[src/rtl/sun_centroid_apb.sv]
// sun_centroid_apb -- sun-sensor intensity centroid engine with an APB slave.
//
// Pixels are streamed in raster order through the PIXEL register. Each pixel
// above THRESH is accumulated into SUMX (v*x), SUMY (v*y) and ITOTAL (v).
// After the last pixel of an XMAX x YMAX frame, a restoring divider produces
// H = SUMX/ITOTAL and K = SUMY/ITOTAL.
//
// Ports:
//   pclk, presetn          clock, asynchronous active-low reset
//   psels, penables        APB select / enable
//   pwrites                APB direction (1 = write)
//   paddrs[31:0]           word offset in bits [7:0]
//   pwdatas[31:0]          write data
//   prdatas[31:0]          read data (0 outside read access phases)
//   preadys                high on every access phase (no wait states)
//   irqs                   one-cycle done pulse (only with SUN_CENTROID_IRQ_EN)
//
// Build option: define SUN_CENTROID_IRQ_EN to add the irqs port and the
// CTRL.irq_en bit (CTRL bit1).
//
// FSM states:
//   state   | meaning
//   S_IDLE  | waiting for START
//   S_ACCUM | accepting pixels of the current frame
//   S_DIV   | dividing sums by ITOTAL, one quotient bit per cycle
//   S_DONE  | H/K valid, waiting for START or CTRL clear
module sun_centroid_apb #(
    parameter int PIX_W = 8,
    parameter int CNT_W = 10,
    parameter int ACC_W = 32
) (
    input  logic        pclk,
    input  logic        presetn,
    input  logic        psels,
    input  logic        penables,
    input  logic        pwrites,
    input  logic [31:0] paddrs,
    input  logic [31:0] pwdatas,
    output logic [31:0] prdatas,
    output logic        preadys
`ifdef SUN_CENTROID_IRQ_EN
    ,
    output logic        irqs
`endif
);

    localparam int AW1  = ACC_W + 1;
    localparam int DC_W = $clog2(ACC_W);
    localparam logic [DC_W-1:0] DC_LAST = DC_W'(ACC_W - 1);
    localparam logic [CNT_W-1:0] CNT_ONE = CNT_W'(1);

    localparam logic [7:0] A_CTRL   = 8'h00;
    localparam logic [7:0] A_THRESH = 8'h01;
    localparam logic [7:0] A_XMAX   = 8'h02;
    localparam logic [7:0] A_YMAX   = 8'h03;
    localparam logic [7:0] A_PIXEL  = 8'h04;
    localparam logic [7:0] A_STATUS = 8'h05;
    localparam logic [7:0] A_SUMX   = 8'h06;
    localparam logic [7:0] A_SUMY   = 8'h07;
    localparam logic [7:0] A_H      = 8'h08;
    localparam logic [7:0] A_K      = 8'h09;
    localparam logic [7:0] A_ITOTAL = 8'h0A;

    typedef enum logic [1:0] {S_IDLE, S_ACCUM, S_DIV, S_DONE} state_t;

    state_t             state_q;
    logic [PIX_W-1:0]   thresh_q;
    logic [CNT_W-1:0]   xmax_q, ymax_q, xcnt_q, ycnt_q, h_q, k_q;
    logic [ACC_W-1:0]   sumx_q, sumy_q, itot_q;
    logic [ACC_W-1:0]   rem_x_q, rem_y_q, quot_x_q, quot_y_q;
    logic [DC_W-1:0]    divcnt_q;
    logic               ovf_q, zero_q, drop_q, cfg_err_q;
    logic               irq_en_q, irq_q;

    logic               acc_ph, wr_en, rd_en;
    logic [7:0]         addr;
    logic [PIX_W-1:0]   pix, pix_v;
    logic [ACC_W:0]     add_x, add_y, add_t;
    logic [ACC_W-1:0]   sumx_nx, sumy_nx, itot_nx;
    logic               acc_ovf;
    logic [ACC_W:0]     div1, trial_x, trial_y, diff_x, diff_y;
    logic               qb_x, qb_y;
    logic [ACC_W-1:0]   rem_x_nx, rem_y_nx, quot_x_nx, quot_y_nx;
    logic [7:0]         status_c;
    logic [31:0]        rdata_c;
    logic               unused_bits;

    assign acc_ph  = psels & penables;
    assign wr_en   = acc_ph & pwrites;
    assign rd_en   = acc_ph & ~pwrites;
    assign addr    = paddrs[7:0];
    // Gated by presetn so both outputs drop the instant reset asserts.
    assign preadys = acc_ph & presetn;
    assign prdatas = (rd_en & presetn) ? rdata_c : 32'h0;

`ifdef SUN_CENTROID_IRQ_EN
    assign irqs = irq_q;
`endif

    // Accumulation datapath with saturation on carry-out.
    always_comb begin
        pix     = pwdatas[PIX_W-1:0];
        pix_v   = (pix > thresh_q) ? pix : '0;
        add_x   = {1'b0, sumx_q} + AW1'(pix_v) * AW1'(xcnt_q);
        add_y   = {1'b0, sumy_q} + AW1'(pix_v) * AW1'(ycnt_q);
        add_t   = {1'b0, itot_q} + AW1'(pix_v);
        sumx_nx = add_x[ACC_W] ? '1 : add_x[ACC_W-1:0];
        sumy_nx = add_y[ACC_W] ? '1 : add_y[ACC_W-1:0];
        itot_nx = add_t[ACC_W] ? '1 : add_t[ACC_W-1:0];
        acc_ovf = add_x[ACC_W] | add_y[ACC_W] | add_t[ACC_W];
    end

    // Restoring divider step: the dividend bit is taken straight from the
    // (frozen) sum register, so no separate dividend shifter is needed.
    always_comb begin
        div1      = {1'b0, itot_q};
        trial_x   = {rem_x_q, sumx_q[divcnt_q]};
        trial_y   = {rem_y_q, sumy_q[divcnt_q]};
        diff_x    = trial_x - div1;
        diff_y    = trial_y - div1;
        qb_x      = (trial_x >= div1);
        qb_y      = (trial_y >= div1);
        rem_x_nx  = qb_x ? diff_x[ACC_W-1:0] : trial_x[ACC_W-1:0];
        rem_y_nx  = qb_y ? diff_y[ACC_W-1:0] : trial_y[ACC_W-1:0];
        quot_x_nx = {quot_x_q[ACC_W-2:0], qb_x};
        quot_y_nx = {quot_y_q[ACC_W-2:0], qb_y};
    end

    always_comb begin
        status_c = {cfg_err_q, drop_q, zero_q, ovf_q,
                    state_q == S_DONE, state_q == S_DIV,
                    state_q == S_ACCUM, state_q == S_IDLE};
        rdata_c  = 32'h0;
        case (addr)
            A_CTRL:   rdata_c = {30'h0, irq_en_q, 1'b0};
            A_THRESH: rdata_c = 32'(thresh_q);
            A_XMAX:   rdata_c = 32'(xmax_q);
            A_YMAX:   rdata_c = 32'(ymax_q);
            A_STATUS: rdata_c = 32'(status_c);
            A_SUMX:   rdata_c = 32'(sumx_q);
            A_SUMY:   rdata_c = 32'(sumy_q);
            A_H:      rdata_c = 32'(h_q);
            A_K:      rdata_c = 32'(k_q);
            A_ITOTAL: rdata_c = 32'(itot_q);
            default:  rdata_c = 32'h0;
        endcase
    end

    assign unused_bits = ^{paddrs[31:8], pwdatas, diff_x[ACC_W], diff_y[ACC_W],
                           quot_x_q[ACC_W-1], quot_y_q[ACC_W-1]};

    always_ff @(posedge pclk or negedge presetn) begin
        if (!presetn) begin
            state_q   <= S_IDLE;
            thresh_q  <= '0;
            xmax_q    <= '0;
            ymax_q    <= '0;
            xcnt_q    <= '0;
            ycnt_q    <= '0;
            h_q       <= '0;
            k_q       <= '0;
            sumx_q    <= '0;
            sumy_q    <= '0;
            itot_q    <= '0;
            rem_x_q   <= '0;
            rem_y_q   <= '0;
            quot_x_q  <= '0;
            quot_y_q  <= '0;
            divcnt_q  <= '0;
            ovf_q     <= 1'b0;
            zero_q    <= 1'b0;
            drop_q    <= 1'b0;
            cfg_err_q <= 1'b0;
            irq_en_q  <= 1'b0;
            irq_q     <= 1'b0;
        end else begin
            irq_q <= 1'b0;

            if (state_q == S_DIV) begin
                if (itot_q == '0) begin
                    h_q     <= '0;
                    k_q     <= '0;
                    zero_q  <= 1'b1;
                    state_q <= S_DONE;
                    irq_q   <= irq_en_q;
                end else begin
                    rem_x_q  <= rem_x_nx;
                    rem_y_q  <= rem_y_nx;
                    quot_x_q <= quot_x_nx;
                    quot_y_q <= quot_y_nx;
                    divcnt_q <= divcnt_q - 1'b1;
                    if (divcnt_q == '0) begin
                        h_q     <= quot_x_nx[CNT_W-1:0];
                        k_q     <= quot_y_nx[CNT_W-1:0];
                        state_q <= S_DONE;
                        irq_q   <= irq_en_q;
                    end
                end
            end

            // Register writes come last so START overrides any divider step.
            if (wr_en) begin
                case (addr)
                    A_CTRL: begin
`ifdef SUN_CENTROID_IRQ_EN
                        irq_en_q <= pwdatas[1];
`endif
                        if (pwdatas[0]) begin
                            sumx_q    <= '0;
                            sumy_q    <= '0;
                            itot_q    <= '0;
                            h_q       <= '0;
                            k_q       <= '0;
                            rem_x_q   <= '0;
                            rem_y_q   <= '0;
                            quot_x_q  <= '0;
                            quot_y_q  <= '0;
                            divcnt_q  <= DC_LAST;
                            xcnt_q    <= CNT_ONE;
                            ycnt_q    <= CNT_ONE;
                            ovf_q     <= 1'b0;
                            zero_q    <= 1'b0;
                            drop_q    <= 1'b0;
                            irq_q     <= 1'b0;
                            if (xmax_q == '0 || ymax_q == '0) begin
                                cfg_err_q <= 1'b1;
                                state_q   <= S_IDLE;
                            end else begin
                                cfg_err_q <= 1'b0;
                                state_q   <= S_ACCUM;
                            end
                        end else if (pwdatas[2]) begin
                            ovf_q     <= 1'b0;
                            zero_q    <= 1'b0;
                            drop_q    <= 1'b0;
                            cfg_err_q <= 1'b0;
                            if (state_q == S_DONE) state_q <= S_IDLE;
                        end
                    end
                    A_THRESH: if (state_q != S_ACCUM && state_q != S_DIV) thresh_q <= pwdatas[PIX_W-1:0];
                    A_XMAX:   if (state_q != S_ACCUM && state_q != S_DIV) xmax_q   <= pwdatas[CNT_W-1:0];
                    A_YMAX:   if (state_q != S_ACCUM && state_q != S_DIV) ymax_q   <= pwdatas[CNT_W-1:0];
                    A_PIXEL: begin
                        if (state_q == S_ACCUM) begin
                            sumx_q <= sumx_nx;
                            sumy_q <= sumy_nx;
                            itot_q <= itot_nx;
                            if (acc_ovf) ovf_q <= 1'b1;
                            if (xcnt_q == xmax_q) begin
                                xcnt_q <= CNT_ONE;
                                if (ycnt_q == ymax_q) state_q <= S_DIV;
                                else                  ycnt_q  <= ycnt_q + 1'b1;
                            end else begin
                                xcnt_q <= xcnt_q + 1'b1;
                            end
                        end else begin
                            drop_q <= 1'b1;
                        end
                    end
                    default: ;
                endcase
            end
        end
    end

endmodule

[config.mk]
export PLATFORM = asap7
export DESIGN_NAME = sun_centroid_apb
export DESIGN_NICKNAME = d
export VERILOG_FILES = /design/src/rtl/sun_centroid_apb.sv
export SDC_FILE = /design/constraint.sdc
export NUM_CORES = 1
export LEC_CHECK = 0
export BUFFER_PORTS_ARGS = -buffer_cell BUFx2_ASAP7_75t_R
export CAP_MARGIN = 15
export CORE_UTILIZATION = 65
export CORNER = TC
export DETAILED_ROUTE_END_ITERATION = 8
export PLACE_DENSITY = 0.92
export SLEW_MARGIN = 20
export SYNTH_ARGS = -nofsm -noshare
export SYNTH_HDL_FRONTEND = slang
export SYNTH_SLANG_ARGS = --single-unit
[constraint.sdc]
# times in ps, capacitances in fF
create_clock -name pclk -period 2820 [get_ports pclk]
set_input_delay 141 -clock pclk [delete_from_list [all_inputs] [get_ports pclk]]
set_output_delay 141 -clock pclk [all_outputs]
set_load 2 [all_outputs]
Word level (Yosys, flattened, before mapping):

Index checks and enable logic that the tools add are counted.
Widths: inputs -> output; s select.

* register bits after elaboration: 303
* input bits: 69
* output and inout port bits: 33
* logic and storage cells: 175

* add/sub/neg operators: 8
* multipliers: 2
* $lt $le $gt $ge: 4
* equality and inequality tests: 24
* mux-type cells: 91
* bitwise logic cells: 8
* reductions and logical operators: 18

Operators by type and width (count)
* $mux 32: 30
* $pmux 32 s9: 1
* $pmux 32 s2: 3
* $mux 10: 18
* $add 32x18->33: 2
* $ge 33x32->1: 2
* $sub 32x32->32: 2
* $pmux 10 s2: 2
* $mul 8x10->18: 2
* $add 32x8->33: 1
* $eq 8x3->1 const B: 4
* $logic_not 32->1: 1
* $mux 5: 5
* $eq 8x4->1 const B: 3
* $add 10x1->10 const B: 2
* $eq 10x10->1: 2
* $logic_not 10->1: 2
* $mux 2: 10
* $eq 8x2->1 const B: 2
* $mux 1: 16
* $ne 2x2->1 const B: 7
* $reduce_and 3->1: 4
* $bmux 1 s5: 2
* $eq 8x1->1 const B: 1
* other kinds (22): 31

Longest topological paths before layout:

Gate-level depths: netlist of the first run.

* depth in word-level cells: 9
* gate-level depth with buffers: 29

Worst setup path after synthesis of the first run:

No wires, ideal clock.

* path kind: input -> register
* start point: in pwdatas[6]
* end point: reg sumy_q[29]
* library setup time: 20.5 ps
* arrival time: 1107.1 ps
* required time: 2799.5 ps
* setup slack: 1692.3 ps
* cell stages on the path: 28
* path buffers: 4
* cell sequence: BUFx3 -> XNOR2x1 -> OR4x1 -> OR3x1 -> BUFx6f -> AO21x1 -> BUFx2 -> BUFx2 -> OR2x2 -> FAx1 -> FAx1 -> INVx1 -> FAx1 -> INVx1 -> FAx1 -> OA22x2 -> AO221x1 -> OAI21x1 -> AOI21x1 -> AO222x2 -> AO221x1 -> AND3x1 -> MAJx2 -> MAJx2 -> OR4x1 -> OR3x1 -> OAI21x1 -> AO22x1

* cells in the longest elaborated chain, start to end: 7

RTL lines
* start, declared: RTL line 38 `input logic [31:0] pwdatas,`
* $gt 8x8->1: RTL line 103 `pix_v = (pix > thresh_q) ? pix : '0;`
* $mux 8 (*): RTL line 103
* $mul 8x10->18 (*): RTL line 105 `add_y = {1'b0, sumy_q} + AW1'(pix_v) * AW1'(ycnt_q);`
* $add 32x18->33 (*): RTL line 105
* $mux 32 (*): RTL line 108 `sumy_nx = add_y[ACC_W] ? '1 : add_y[ACC_W-1:0];`
* $mux 32 (*): RTL line 244 `if (state_q == S_ACCUM) begin`
* $pmux 32 s2 (*): RTL line 203 `case (addr)`
* end signal, assigned: RTL line 246 `sumy_q <= sumy_nx;`
* end, declared: RTL line 69 `logic [ACC_W-1:0] sumx_q, sumy_q, itot_q;`

Mark *: on every way between the ends. The rest lies on a longest branch, timed or not. The select of a mux whose other input is x is not followed.
A chain may end at the register's enable or synchronous reset.

Worst setup path in the final report of the first run:

* start point: in pwdatas[5]
* end point: reg sumy_q[29]

The elaborated chain is that of the path after synthesis.

==> results of run 1 <==
## synthesized netlist by cell type (16+ instances only)
cell | n | area share, %
OAI21x1_ASAP7_75t_R | 45 | 1.3
OA21x2_ASAP7_75t_R | 127 | 3.3
MAJx2_ASAP7_75t_R | 75 | 2.5
NOR2x1_ASAP7_75t_R | 196 | 4.4
AND4x1_ASAP7_75t_R | 33 | 0.86
XNOR2x2_ASAP7_75t_R | 218 | 8.9
OAI22x1_ASAP7_75t_R | 32 | 1.2
XOR2x2_ASAP7_75t_R | 75 | 3.1
FAx1_ASAP7_75t_R | 126 | 6.5
DFFASRHQNx1_ASAP7_75t_R | 257 | 25
AND3x1_ASAP7_75t_R | 109 | 2.4
BUFx2_ASAP7_75t_R | 195 | 3.6
OR3x1_ASAP7_75t_R | 92 | 2.0
AO22x1_ASAP7_75t_R | 23 | 0.77
OA211x2_ASAP7_75t_R | 119 | 3.5
AO221x1_ASAP7_75t_R | 16 | 0.59
AO32x1_ASAP7_75t_R | 24 | 0.71
OR2x2_ASAP7_75t_R | 125 | 2.8
OA22x2_ASAP7_75t_R | 40 | 1.5
OR4x1_ASAP7_75t_R | 57 | 1.5
AND2x2_ASAP7_75t_R | 141 | 3.1
NAND2x1_ASAP7_75t_R | 182 | 4.0
AO21x1_ASAP7_75t_R | 243 | 5.4
INVx1_ASAP7_75t_R | 352 | 3.9
OA222x2_ASAP7_75t_R | 18 | 0.80
AOI21x1_ASAP7_75t_R | 66 | 2.0
## worst max-delay path: stages
cell	delay [ps]
BUFx2_ASAP7_75t_R	38
XOR2x2_ASAP7_75t_R	48
AND4x1_ASAP7_75t_R	36
AOI221x1_ASAP7_75t_R	65
AOI21x1_ASAP7_75t_R	96
NAND2x1_ASAP7_75t_R	115
NOR2x1_ASAP7_75t_R	36
FAx1_ASAP7_75t_R	52
INVx1_ASAP7_75t_R	22
FAx1_ASAP7_75t_R	42
INVx1_ASAP7_75t_R	21
FAx1_ASAP7_75t_R	26
INVx1_ASAP7_75t_R	19
FAx1_ASAP7_75t_R	130
OA22x2_ASAP7_75t_R	60
AO221x1_ASAP7_75t_R	36
OAI21x1_ASAP7_75t_R	12
AOI21x1_ASAP7_75t_R	26
AO222x2_ASAP7_75t_R	51
AO221x1_ASAP7_75t_R	30
AND3x1_ASAP7_75t_R	22
MAJx2_ASAP7_75t_R	31
MAJx2_ASAP7_75t_R	37
OR4x1_ASAP7_75t_R	52
OR3x1_ASAP7_75t_R	38
OAI21x1_ASAP7_75t_R	13
AO22x1_ASAP7_75t_R	24
## cells in the final DEF, fill, tap and decap left out, drive strengths merged, types with 92 or more instances in the layout
cell,instances
OR3,92
AND3,109
NOR2,200
BUF,93
AO21,247
NAND2,182
FA,126
XNOR2,224
DFFASRHQN,257
TIEHI,257
AND2,141
INV,357
OA211,119
OA21,127
OR2,125
## path summary, 6_finish.rpt
path / startpoint / endpoint / slack [ps] / cells after the start
min in group pclk: zero_q$_DFF_PN0_ / zero_q$_DFF_PN0_ / 60 / 1
worst min register to register: zero_q$_DFF_PN0_ / zero_q$_DFF_PN0_ / 60 / 1
worst max register to register: thresh_q[4]$_DFFE_PN0P_ / sumy_q[29]$_DFFE_PN0P_ / 1555 / 26
worst max-delay path: pwdatas[5] / sumy_q[29]$_DFFE_PN0P_ / 1548 / 27
worst min-delay path: presetn / sumy_q[4]$_DFFE_PN0P_ / 57 / 1
max in group asynchronous: presetn / rem_x_q[10]$_DFF_PN0_ / 2485 / 3
## kinds of logic after synthesis
group | after synthesis
AO/OA/AOI/OAI | 804
adder cells (fa/ha/maj) | 201
AND/OR/NAND/NOR | 979
XOR/XNOR | 299
flip-flops | 257
other | 1
buffers and inverters | 558
## through the flow
stage | hold WS, ps | util, % | instances | setup WS, ps
after floorplan | 55.3 | - | 3355 | 1692
after global placement | 59.5 | 67.0 | 3398 | 1507
after detailed placement | 59.2 | 67.0 | 3400 | 1482
after CTS | 56.8 | 68.1 | 3428 | 1574
after global routing | 55.0 | 68.1 | 3428 | 1523
final | 57.2 | 68.1 | 3428 | 1548
## per-layer routing
layer | wire, microns | track usage [%] | share of wire (%)
M3 | 4850 | 33.9 | 53
M5 | 447 | 4.72 | 4.8
M2 | 2560 | 33.1 | 28
M4 | 1360 | 2.66 | 15
M6 | 0 | 0 | 0
M7 | 0 | 0 | 0
## state kept, by name, indices dropped and copies added, names as in the netlist
register and cells:
state_q 2, rem_x_q 32, h_q 10, k_q 10, sumx_q 32, rem_y_q 32
ovf_q 1, divcnt_q 5, itot_q 32, cfg_err_q 1, xmax_q 10, ycnt_q 10
sumy_q 32, zero_q 1, ymax_q 10, thresh_q 8, xcnt_q 10, quot_y_q 9
drop_q 1, quot_x_q 9
## report_power, final
part	total, W	switching [W]	internal, W
registers	0.000159	0.0000327	0.000126
clock network	0.0000856	0.0000415	0.0000440
logic	0.000358	0.000171	0.000187
total	0.000603	0.000245	0.000357
## layout make-up
cell class	instances	area share (%)
repair buffers	71	1.40
flip-flops and latches	257	24.0
multi-input cells	2283	65.2
clock inverters	6	0.197
inverters	352	3.79
well taps	180	1.29
tie cells	257	2.76
clock buffers	22	1.42
==> flow_metrics.tcl, run 1 <==
set metrics [dict create \
    status "finished clean" \
    detailroute.via_count 30142 \
    first_iter_violations 939 \
    data_required_time_at_the_worst_endpoint_ps 2887 \
    ctsHoldBuffers 0 \
    clock_slew_at_the_register_clock_pins_of_the_worst_setup_and_hold_paths_ps 18 \
    synth-simple-area-share_pct 22.6 \
    cts-root-to-sink-buffers 3 \
    post_syn_area_sq_um 394 \
    period_utilization_post_route_pct 45.1 \
    placement.cell_area_sq_um 400 \
    wp_data_arrival_ps 1339 \
    critical_path_class "input port to flip-flop" \
    maximum_number_of_pins_on_one_net_before_global_route_repair 101 \
    postSynth.topFlopCell "DFFASRHQNx1_ASAP7_75t_R" \
    syn_area_per_cell_sq_um 0.127 \
    num_antenna_cells 0 \
    gr_usage_total_pct 15.3 \
    cts-buffers-inserted 17 \
    max_freq_mhz 786 \
    grt_pass1_wl_microns 14100 \
    gp_congestion 0.642 \
    multi_input_area_sq_um 265 \
    die_h_microns 26.6 \
    grt_pass1_vias 27340 \
    critical_path.startpoint_type "input port" \
    totalNegativeSetupSlack_ps 0 \
    drt_drc_violations_left 0 \
    synth_comb_area_leader "compound AO/OA/AOI/OAI gates" \
    worstHoldPathType "input port to async pin" \
    detail_route.vias_per_cell 8.79 \
    maxCapViolCount 0 \
    pwr_per_cell_area_nw_per_um2 1480 \
    synth_xor_xnor_area_share_pct 12.2 \
    fp.coreArea_sq_um 597 \
    firstDrtPassIters 4 \
    ys_seq_area_share_pct 24.8 \
    synth_compound_area_share_pct 23.5 \
    max_slew.worst_pin.slew_ps 275 \
    later_pin_clock_latency_in_the_skew_report_ps 92 \
    cts_tree "done" \
    path_max_fanout 19 \
    post_synth_arst_share_pct 100 \
    die_width_microns 26.6 \
    layout.filler_cells 2598 \
    postCtsResizedCells 0 \
    clock-root-buffer "BUFx8_ASAP7_75t_R" \
    ys.warnings.count 1 \
    post_synth_inst_count 3099 \
    wl_per_cell_microns 2.69 \
    fp-row-count 90 \
    antenna_left 0 \
    io_pins 102 \
    fin_crit_ps 1272 \
    synth.lib_cells_used.distinct 46 \
    layout.nets 3434 \
    wirelength_microns 9220 \
    share_of_final_layout_standard_cells_stronger_than_drive_strength_1_pct 33.0 \
    h-tree-depth 1 \
    cts_sinks 257 \
    yosys_register_bits 257 \
    final_design_area_no_fill_sq_um 407 \
    yosys.area_share.adder_pct 9.04 \
    postCtsSetupBuffers 0 \
    design.die.area_sq_um 708 \
    grt_setup_unrepaired "false" \
    report.final.slew_viol_count 0 \
    power.total_w 0.000603 \
    layout-area-overhead-vs-synth_pct 3.34 \
    fin_skew_ps 10.7 \
    final_hold_viol_count 0 \
    slew_headroom_pct 14.2 \
    timing.critical_path.to_type "flip-flop" \
    vdd.ir_drop.worst_mv 0.944 \
    setup_viol_count_final 0 \
    grt_remaining_overflow 0 \
    start_util_pct 65.9 \
    io_buffers 55 \
    hpwlAfterDp_microns 6780 \
    register_area_sq_um 97.4 \
    total_leakage_power_nw 355 \
]
Note: power is estimated with default switching activity, not from simulation.
==> run 2: changes to the inputs <==
--- a/config.mk
+++ b/config.mk
@@ -7,10 +7,10 @@
 export LEC_CHECK = 0
 export BUFFER_PORTS_ARGS = -buffer_cell BUFx2_ASAP7_75t_R
 export CAP_MARGIN = 15
-export CORE_UTILIZATION = 65
+export CORE_UTILIZATION = 64
 export CORNER = TC
 export DETAILED_ROUTE_END_ITERATION = 8
-export PLACE_DENSITY = 0.92
+export PLACE_DENSITY = 0.91
 export SLEW_MARGIN = 20
 export SYNTH_ARGS = -nofsm -noshare
 export SYNTH_HDL_FRONTEND = slang
==> constraint.sdc (replaced) <==
# times in ps, capacitances in fF
create_clock -name pclk -period 1200 [get_ports pclk]
set_input_delay 60 -clock pclk [delete_from_list [all_inputs] [get_ports pclk]]
set_output_delay 60 -clock pclk [all_outputs]
set_load 2 [all_outputs]
==> run 2 against run 1 <==
Via count fell by 1.7%. Power rose by 130%. Final cell count rose by 0.47%. Sequential share of layout area fell by 0.091 points. Clock power rose by 130%. First-iteration DRC count rose by 4.3%. Flip-flop and latch count did not move. Hold slack got worse by 53 ps. Global-route usage fell by 0.83 points.
==> flow_metrics.tcl, run 2 (synthesized netlist as in run 1, its figures left out) <==
set metrics [dict create \
    critical_path.startpoint_type "flip-flop" \
    fp-row-count 91 \
    first_iter_violations 979 \
    cts_sinks 257 \
    io_pins 102 \
    clock_slew_at_the_register_clock_pins_of_the_worst_setup_and_hold_paths_ps 18 \
    firstDrtPassIters 4 \
    antenna_left 0 \
    clock-root-buffer "BUFx8_ASAP7_75t_R" \
    final_hold_viol_count 0 \
    critical_path_class "flip-flop to flip-flop" \
    max_freq_mhz 891 \
    layout-area-overhead-vs-synth_pct 3.73 \
    pwr_per_cell_area_nw_per_um2 3450 \
    detail_route.vias_per_cell 8.60 \
    fin_skew_ps 9.68 \
    cts-buffers-inserted 17 \
    post-route-util_pct 67.2 \
    data_required_time_at_the_worst_endpoint_ps 1264 \
    postCtsResizedCells 0 \
    cp_cell_sequence "XNOR2x2, OR4x1, OR3x1, AO21x1, BUFx3, OR2x2, FAx1, FAx1, XOR2x2, FAx1, OR3x1, OA211x2, OR4x1, AO22x1, OA211x2, OA211x2, AO21x1, OA31x2, OR3x1, OR2x2, OR4x1, AOI21x1" \
    critical_path_buf_inv_count 1 \
    ctsHoldBuffers 4 \
    share_of_final_layout_standard_cells_stronger_than_drive_strength_1_pct 33.3 \
    timing.hold.ws_ps 4.14 \
    worstHoldPathType "input port to flip-flop" \
    register_area_sq_um 97.4 \
    m2_length_microns 2630 \
    cp_slowest_stage_delay_ps 87 \
    period_utilization_post_route_pct 93.5 \
    vdd.ir_drop.worst_mv 1.81 \
    design.die.area_sq_um 718 \
    cp_num_cells 22 \
    detailroute.via_count 29632 \
    later_pin_clock_latency_in_the_skew_report_ps 90 \
    timing.reg2reg.worst_path_depth 22 \
    slew_headroom_pct 3.12 \
    h-tree-depth 1 \
    fp.coreArea_sq_um 608 \
    wl_per_cell_microns 2.58 \
    grt_pass1_vias 26384 \
    path_max_fanout 13 \
    wl_m3_microns 4670 \
    max_slew.worst_pin.slew_ps 310 \
    num_antenna_cells 0 \
    grt_pass1_wl_microns 13800 \
    final_cell_mix "352 x INVx1_ASAP7_75t_R, 257 x DFFASRHQNx1_ASAP7_75t_R, 257 x TIEHIx1_ASAP7_75t_R, 242 x AO21x1_ASAP7_75t_R, 218 x XNOR2x2_ASAP7_75t_R" \
    total_leakage_power_nw 358 \
    totalNegativeSetupSlack_ps 0 \
    fin_crit_ps 1122 \
    maxCapViolCount 0 \
    standard_cell_with_the_maximum_stage_delay_on_the_critical_path "FAx1_ASAP7_75t_R" \
    multi_input_area_sq_um 265 \
    start_util_pct 64.8 \
    most_common_library_cell_in_the_layout_ignoring_fill_and_taps "INVx1_ASAP7_75t_R" \
    m4RoutedLength_microns 1310 \
    wirelength_microns 8870 \
    status "finished clean" \
    hpwlAfterDp_microns 6480 \
    report.final.slew_viol_count 0 \
    count_of_cells_along_the_worst_hold_path 2 \
    power.total_w 0.00141 \
    drt_drc_violations_left 0 \
    cts_tree "done" \
    maximum_number_of_pins_on_one_net_before_global_route_repair 167 \
    timing.critical_path.to_type "flip-flop" \
    grt_setup_unrepaired "false" \
    layout.filler_cells 2905 \
    io_buffers 55 \
    postCtsSetupBuffers 0 \
    layout.nets 3448 \
    grt_remaining_overflow 0 \
    gp_congestion 0.642 \
    wp_data_arrival_ps 1186 \
    die_h_microns 26.8 \
    cts-root-to-sink-buffers 3 \
    setup_viol_count_final 0 \
    cp_top_family "simple AND/OR/NAND/NOR gates" \
    die_width_microns 26.8 \
    gr_usage_total_pct 14.5 \
]
==> run 2: final timing paths <==
path / startpoint / to / slack [ps]
max: thresh_q[7]$_DFFE_PN0P_ / sumx_q[31]$_DFFE_PN0P_ / 78
min reg2reg: drop_q$_DFFE_PN0P_ / drop_q$_DFFE_PN0P_ / 63
max in group asynchronous: presetn / rem_y_q[20]$_DFF_PN0_ / 1068
min in group asynchronous: presetn / xmax_q[9]$_DFFE_PN0P_ / 20
min: pwdatas[3] / thresh_q[3]$_DFFE_PN0P_ / 4
max reg2reg: thresh_q[7]$_DFFE_PN0P_ / sumx_q[31]$_DFFE_PN0P_ / 78
==> run 2: report_power, final <==
part / internal, W / switching, W / total, W / leakage, nW
clock: 0.0000988 / 0.0000976 / 0.000196 / 9.26
sequential: 0.000297 / 0.0000766 / 0.000373 / 45.5
combinational: 0.000443 / 0.000397 / 0.000840 / 304
==> run 2: layout make-up <==
type / instances / share of cell area (%)
Clock buffer: 20 / 1.34
Clock inverter: 8 / 0.164
Inverter: 352 / 3.77
Multi-Input combinational cell: 2283 / 64.9
Sequential cell: 257 / 23.9
Tap cell: 182 / 1.30
Tie cell: 257 / 2.75
Timing Repair Buffer: 85 / 1.86
==> run 2: stage by stage <==
stage | worst slack [ps] | std cells | instance area, sq um
floorplan | 146 | 3355 | 405
global placement | 78.1 | 3408 | 401
detailed placement | 70.9 | 3410 | 401
CTS | 84.7 | 3442 | 408
global route | 46.8 | 3444 | 408
finish | 78.1 | 3444 | 408
==> run 2: metal layers <==
| metal | GRT usage [%] | share of wire (%) | vias up |
|---|---|---|---|
| M7 | 0 | 0 | - |
| M6 | 0 | 0 | 0 |
| M5 | 2.79 | 2.9 | 0 |
| M4 | 2.53 | 15 | 227 |
| M3 | 31.8 | 53 | 2735 |
| M2 | 33.2 | 30 | 16371 |
| M1 | - | - | 10299 |
==> run 3: changes to the inputs <==
--- a/config.mk
+++ b/config.mk
@@ -5,6 +5,7 @@
 export SDC_FILE = /design/constraint.sdc
 export NUM_CORES = 1
 export LEC_CHECK = 0
+export ABC_AREA = 1
 export BUFFER_PORTS_ARGS = -buffer_cell BUFx2_ASAP7_75t_R
 export CAP_MARGIN = 15
 export CORE_UTILIZATION = 64
==> run 3 against run 2 <==
Non-clock buffer count fell by 1. The flow now finishes with violations (hold timing). Critical path type unchanged. Clock-buffer cell count rose by 3. Final cell count rose by 6.0%. Largest power group is now the clock network. Flip-flop and latch count did not move. First-iteration DRC count fell by 19%. Utilization rose by 0.22 points.
==> flow_metrics.tcl, run 3 <==
set metrics [dict create \
    status "complete, but fails checks" \
    failing_checks "hold timing" \
    gr_usage_total_pct 15.4 \
    maxCapViolCount 0 \
    maximum_number_of_pins_on_one_net_before_global_route_repair 87 \
    worstHoldPathType "input port to async pin" \
    h-tree-depth 1 \
    path_max_fanout 33 \
    data_required_time_at_the_worst_endpoint_ps 1282 \
    gp_congestion 0.656 \
    yosys-top-cells-area "DFFASRHQNx1_ASAP7_75t_R 24%, AO21x1_ASAP7_75t_R 7.4%, NOR2x1_ASAP7_75t_R 7.1%, FAx1_ASAP7_75t_R 6.5%, XOR2x2_ASAP7_75t_R 6.2%" \
    io_pins 102 \
    firstDrtPassIters 4 \
    io_buffers 55 \
    seq_power_share_pct 34.3 \
    clock-root-buffer "BUFx8_ASAP7_75t_R" \
    cts_tree "done" \
    grt_setup_unrepaired "false" \
    max_freq_mhz 888 \
    wirelength_microns 9490 \
    share_of_final_layout_standard_cells_stronger_than_drive_strength_1_pct 23.7 \
    fin_crit_ps 1126 \
    setup_viol_count_final 0 \
    max_slew.worst_pin.slew_ps 262 \
    grt_pass1_vias 26946 \
    num_antenna_cells 0 \
    vdd.ir_drop.worst_mv 1.08 \
    fp-row-count 92 \
    fin_skew_ps 12.4 \
    later_pin_clock_latency_in_the_skew_report_ps 95 \
    synth_most_common_cell "INVx1_ASAP7_75t_R" \
    die_width_microns 26.9 \
    cts-buffers-inserted 18 \
    layout.nets 3649 \
    first_iter_violations 793 \
    m4RoutedLength_microns 1480 \
    wl_per_cell_microns 2.60 \
    syn_area_per_cell_sq_um 0.122 \
    antenna_left 0 \
    postSynth.topFlopCell "DFFASRHQNx1_ASAP7_75t_R" \
    synthDominantAreaCellType "DFFASRHQNx1_ASAP7_75t_R" \
    total_leakage_power_nw 406 \
    post-synth-top-area-fraction_pct 24.5 \
    wp_data_arrival_ps 1208 \
    synthTopCellsByCount "453 x INVx1_ASAP7_75t_R, 336 x AO21x1_ASAP7_75t_R, 321 x NOR2x1_ASAP7_75t_R" \
    slew_headroom_pct 18.1 \
    report.final.slew_viol_count 0 \
    timing.hold.ws_ps -0.495 \
    highest_layer "M6" \
    critical_path.startpoint_type "flip-flop" \
    wl_m3_microns 4920 \
    fp.coreArea_sq_um 618 \
    start_util_pct 64.4 \
    cts_sinks 257 \
    yosys_register_bits 257 \
    hpwlAfterDp_microns 7170 \
    die_h_microns 26.9 \
    totalNegativeSetupSlack_ps 0 \
    critical_path_class "flip-flop to flip-flop" \
    period_utilization_post_route_pct 93.8 \
    timing.critical_path.to_type "flip-flop" \
    post_synth_arst_share_pct 100 \
    layout-area-overhead-vs-synth_pct 4.72 \
    grt_remaining_overflow 0 \
    drt_drc_violations_left 0 \
    placement.cell_area_sq_um 408 \
    ys.warnings.count 1 \
    most_common_library_cell_in_the_layout_ignoring_fill_and_taps "INVx1_ASAP7_75t_R" \
    detailroute.via_count 30284 \
    post_syn_area_sq_um 398 \
    cell_internal_pwr_w 0.000383 \
    synth.lib_cells_used.distinct 45 \
    final_hold_viol_count 1 \
    comb_power_share_pct 27.0 \
    share_clk_of_total_power_pct 38.7 \
    layout.filler_cells 3016 \
    ys_seq_area_share_pct 24.5 \
    netSwitchingFraction_pct 34.4 \
    m2_length_microns 2750 \
    grt_pass1_wl_microns 14400 \
    pwr_per_cell_area_nw_per_um2 1400 \
    switchingPower_w 0.000201 \
    final_design_area_no_fill_sq_um 417 \
    post_synth_inst_count 3259 \
    final_cell_mix "450 x INVx1_ASAP7_75t_R, 335 x AO21x1_ASAP7_75t_R, 321 x NOR2x1_ASAP7_75t_R" \
    design.die.area_sq_um 726 \
    detail_route.vias_per_cell 8.30 \
    cts-root-to-sink-buffers 3 \
    clock_slew_at_the_register_clock_pins_of_the_worst_setup_and_hold_paths_ps 19 \
]
run 3: cell types whose count changed in the layout (fill, tap and decap cells not counted), sizes merged, moves of 68 or more:
cell / delta
AOI21: +73
NOR2: +135
XOR2: +78
OR3: -69
OR2: -109
AND2: +68
OA211: -105
NAND2: +82
XNOR2: -126
INV: +104
AO21: +92
run 3: critical path, stage by stage (launching register included):
cell and delay, ps:
DFFASRHQNx1_ASAP7_75t_R 90, XNOR2x1_ASAP7_75t_R 39, NOR2x2_ASAP7_75t_R 22, NAND2x2_ASAP7_75t_R 21, INVx2_ASAP7_75t_R 15, AOI21x1_ASAP7_75t_R 18
NOR2x2_ASAP7_75t_R 57, NAND2x1_ASAP7_75t_R 37, INVx1_ASAP7_75t_R 47, BUFx3_ASAP7_75t_R 45, NAND2x1_ASAP7_75t_R 22, FAx1_ASAP7_75t_R 65
FAx1_ASAP7_75t_R 57, INVx1_ASAP7_75t_R 23, FAx1_ASAP7_75t_R 47, INVx1_ASAP7_75t_R 22, FAx1_ASAP7_75t_R 71, XOR2x2_ASAP7_75t_R 44
AO21x1_ASAP7_75t_R 27, AO221x1_ASAP7_75t_R 30, INVx1_ASAP7_75t_R 12, OAI21x1_ASAP7_75t_R 21, AOI21x1_ASAP7_75t_R 28, NOR2x1_ASAP7_75t_R 24
OAI21x1_ASAP7_75t_R 95, INVx2_ASAP7_75t_R 72, AOI21x1_ASAP7_75t_R 30, OAI22x1_ASAP7_75t_R 17
run 3: power groups by stage:
stage	sequential (W)	clock [W]	combinational, W
4_1_cts	0.000201	0.000225	0.000156
5_1_grt	0.000201	0.000233	0.000164
3_5_place_dp	0.000206	0	0.000155
3_3_place_gp	0.000206	0	0.000154
2_1_floorplan	0.000201	0	0.000141
6_report	0.000201	0.000226	0.000158
run 3: layer usage:
metal / GRT usage [%] / vias up
M7: 0.00765 / -
M6: 0.145 / 0
M5: 3.27 / 9
M4: 4.04 / 282
M3: 33.4 / 2812
M2: 34.1 / 16591
M1: - / 10590
run 3: metrics by stage:
step	hold slack [ps]	cells	utilization (%)	total power, W	setup WS (ps)
after floorplan	38.8	3515	-	0.000342	265
after detailed placement	60.0	3611	66.0	0.000361	62.8
after global routing	1.02	3650	67.4	0.000598	25.3
after CTS	1.05	3649	67.4	0.000582	84.8
final	-0.495	3650	67.4	0.000585	74.1
after global placement	58.5	3611	66.0	0.000359	81.8
run 3: path summary, 6_finish.rpt:
check | from | end | slack (ps) | depth (start not counted)
setup / recovery | thresh_q[7]$_DFFE_PN0P_ | sumx_q[2]$_DFFE_PN0P_ | 74 | 27
hold / removal | presetn | xmax_q[3]$_DFFE_PN0P_ | -0.5 | 3
setup reg to reg | thresh_q[7]$_DFFE_PN0P_ | sumx_q[2]$_DFFE_PN0P_ | 74 | 27
hold reg to reg | sumx_q[17]$_DFFE_PN0P_ | sumx_q[17]$_DFFE_PN0P_ | 60 | 1
max in group asynchronous | presetn | rem_x_q[31]$_DFF_PN0_ | 985 | 5
min in group pclk | pwdatas[6] | thresh_q[6]$_DFFE_PN0P_ | 6 | 2
run 3: final cells by class:
| cell class | instances | area (sq um) | area share, % |
|---|---|---|---|
| clock buffer | 23 | 6.44 | 1.55 |
| sequential | 257 | 97.4 | 23.4 |
| tie | 257 | 11.2 | 2.70 |
| timing repair buffer | 84 | 6.91 | 1.66 |
| inverter | 457 | 20.1 | 4.83 |
| clock inverter | 9 | 1.44 | 0.346 |
| multi-input combinational | 2379 | 268 | 64.3 |
| tap | 184 | 5.37 | 1.29 |
run 3: kinds of logic (layout without fill, tap and decap cells):
family                     after synthesis  after routing  share of synthesized area [%]
and+or+nand+nor                       1062           1062                           24.5
AOI/OAI and AO/OA                      932            932                           25.9
buffers and inverters                  622            573                           8.22
DFF                                    257            257                           24.5
xor gates and xnor gates               251            251                           10.1
adders and majority gates              134            134                           6.72
other                                    1            257                         0.0110
run 3: what timing repair did:
item	in CTS	in global routing
endpoints found under the setup margin	0	0
hold endpoints to repair	47	0
hold buffers	6	0
gates resized for setup	0	0
setup buffers	0	0
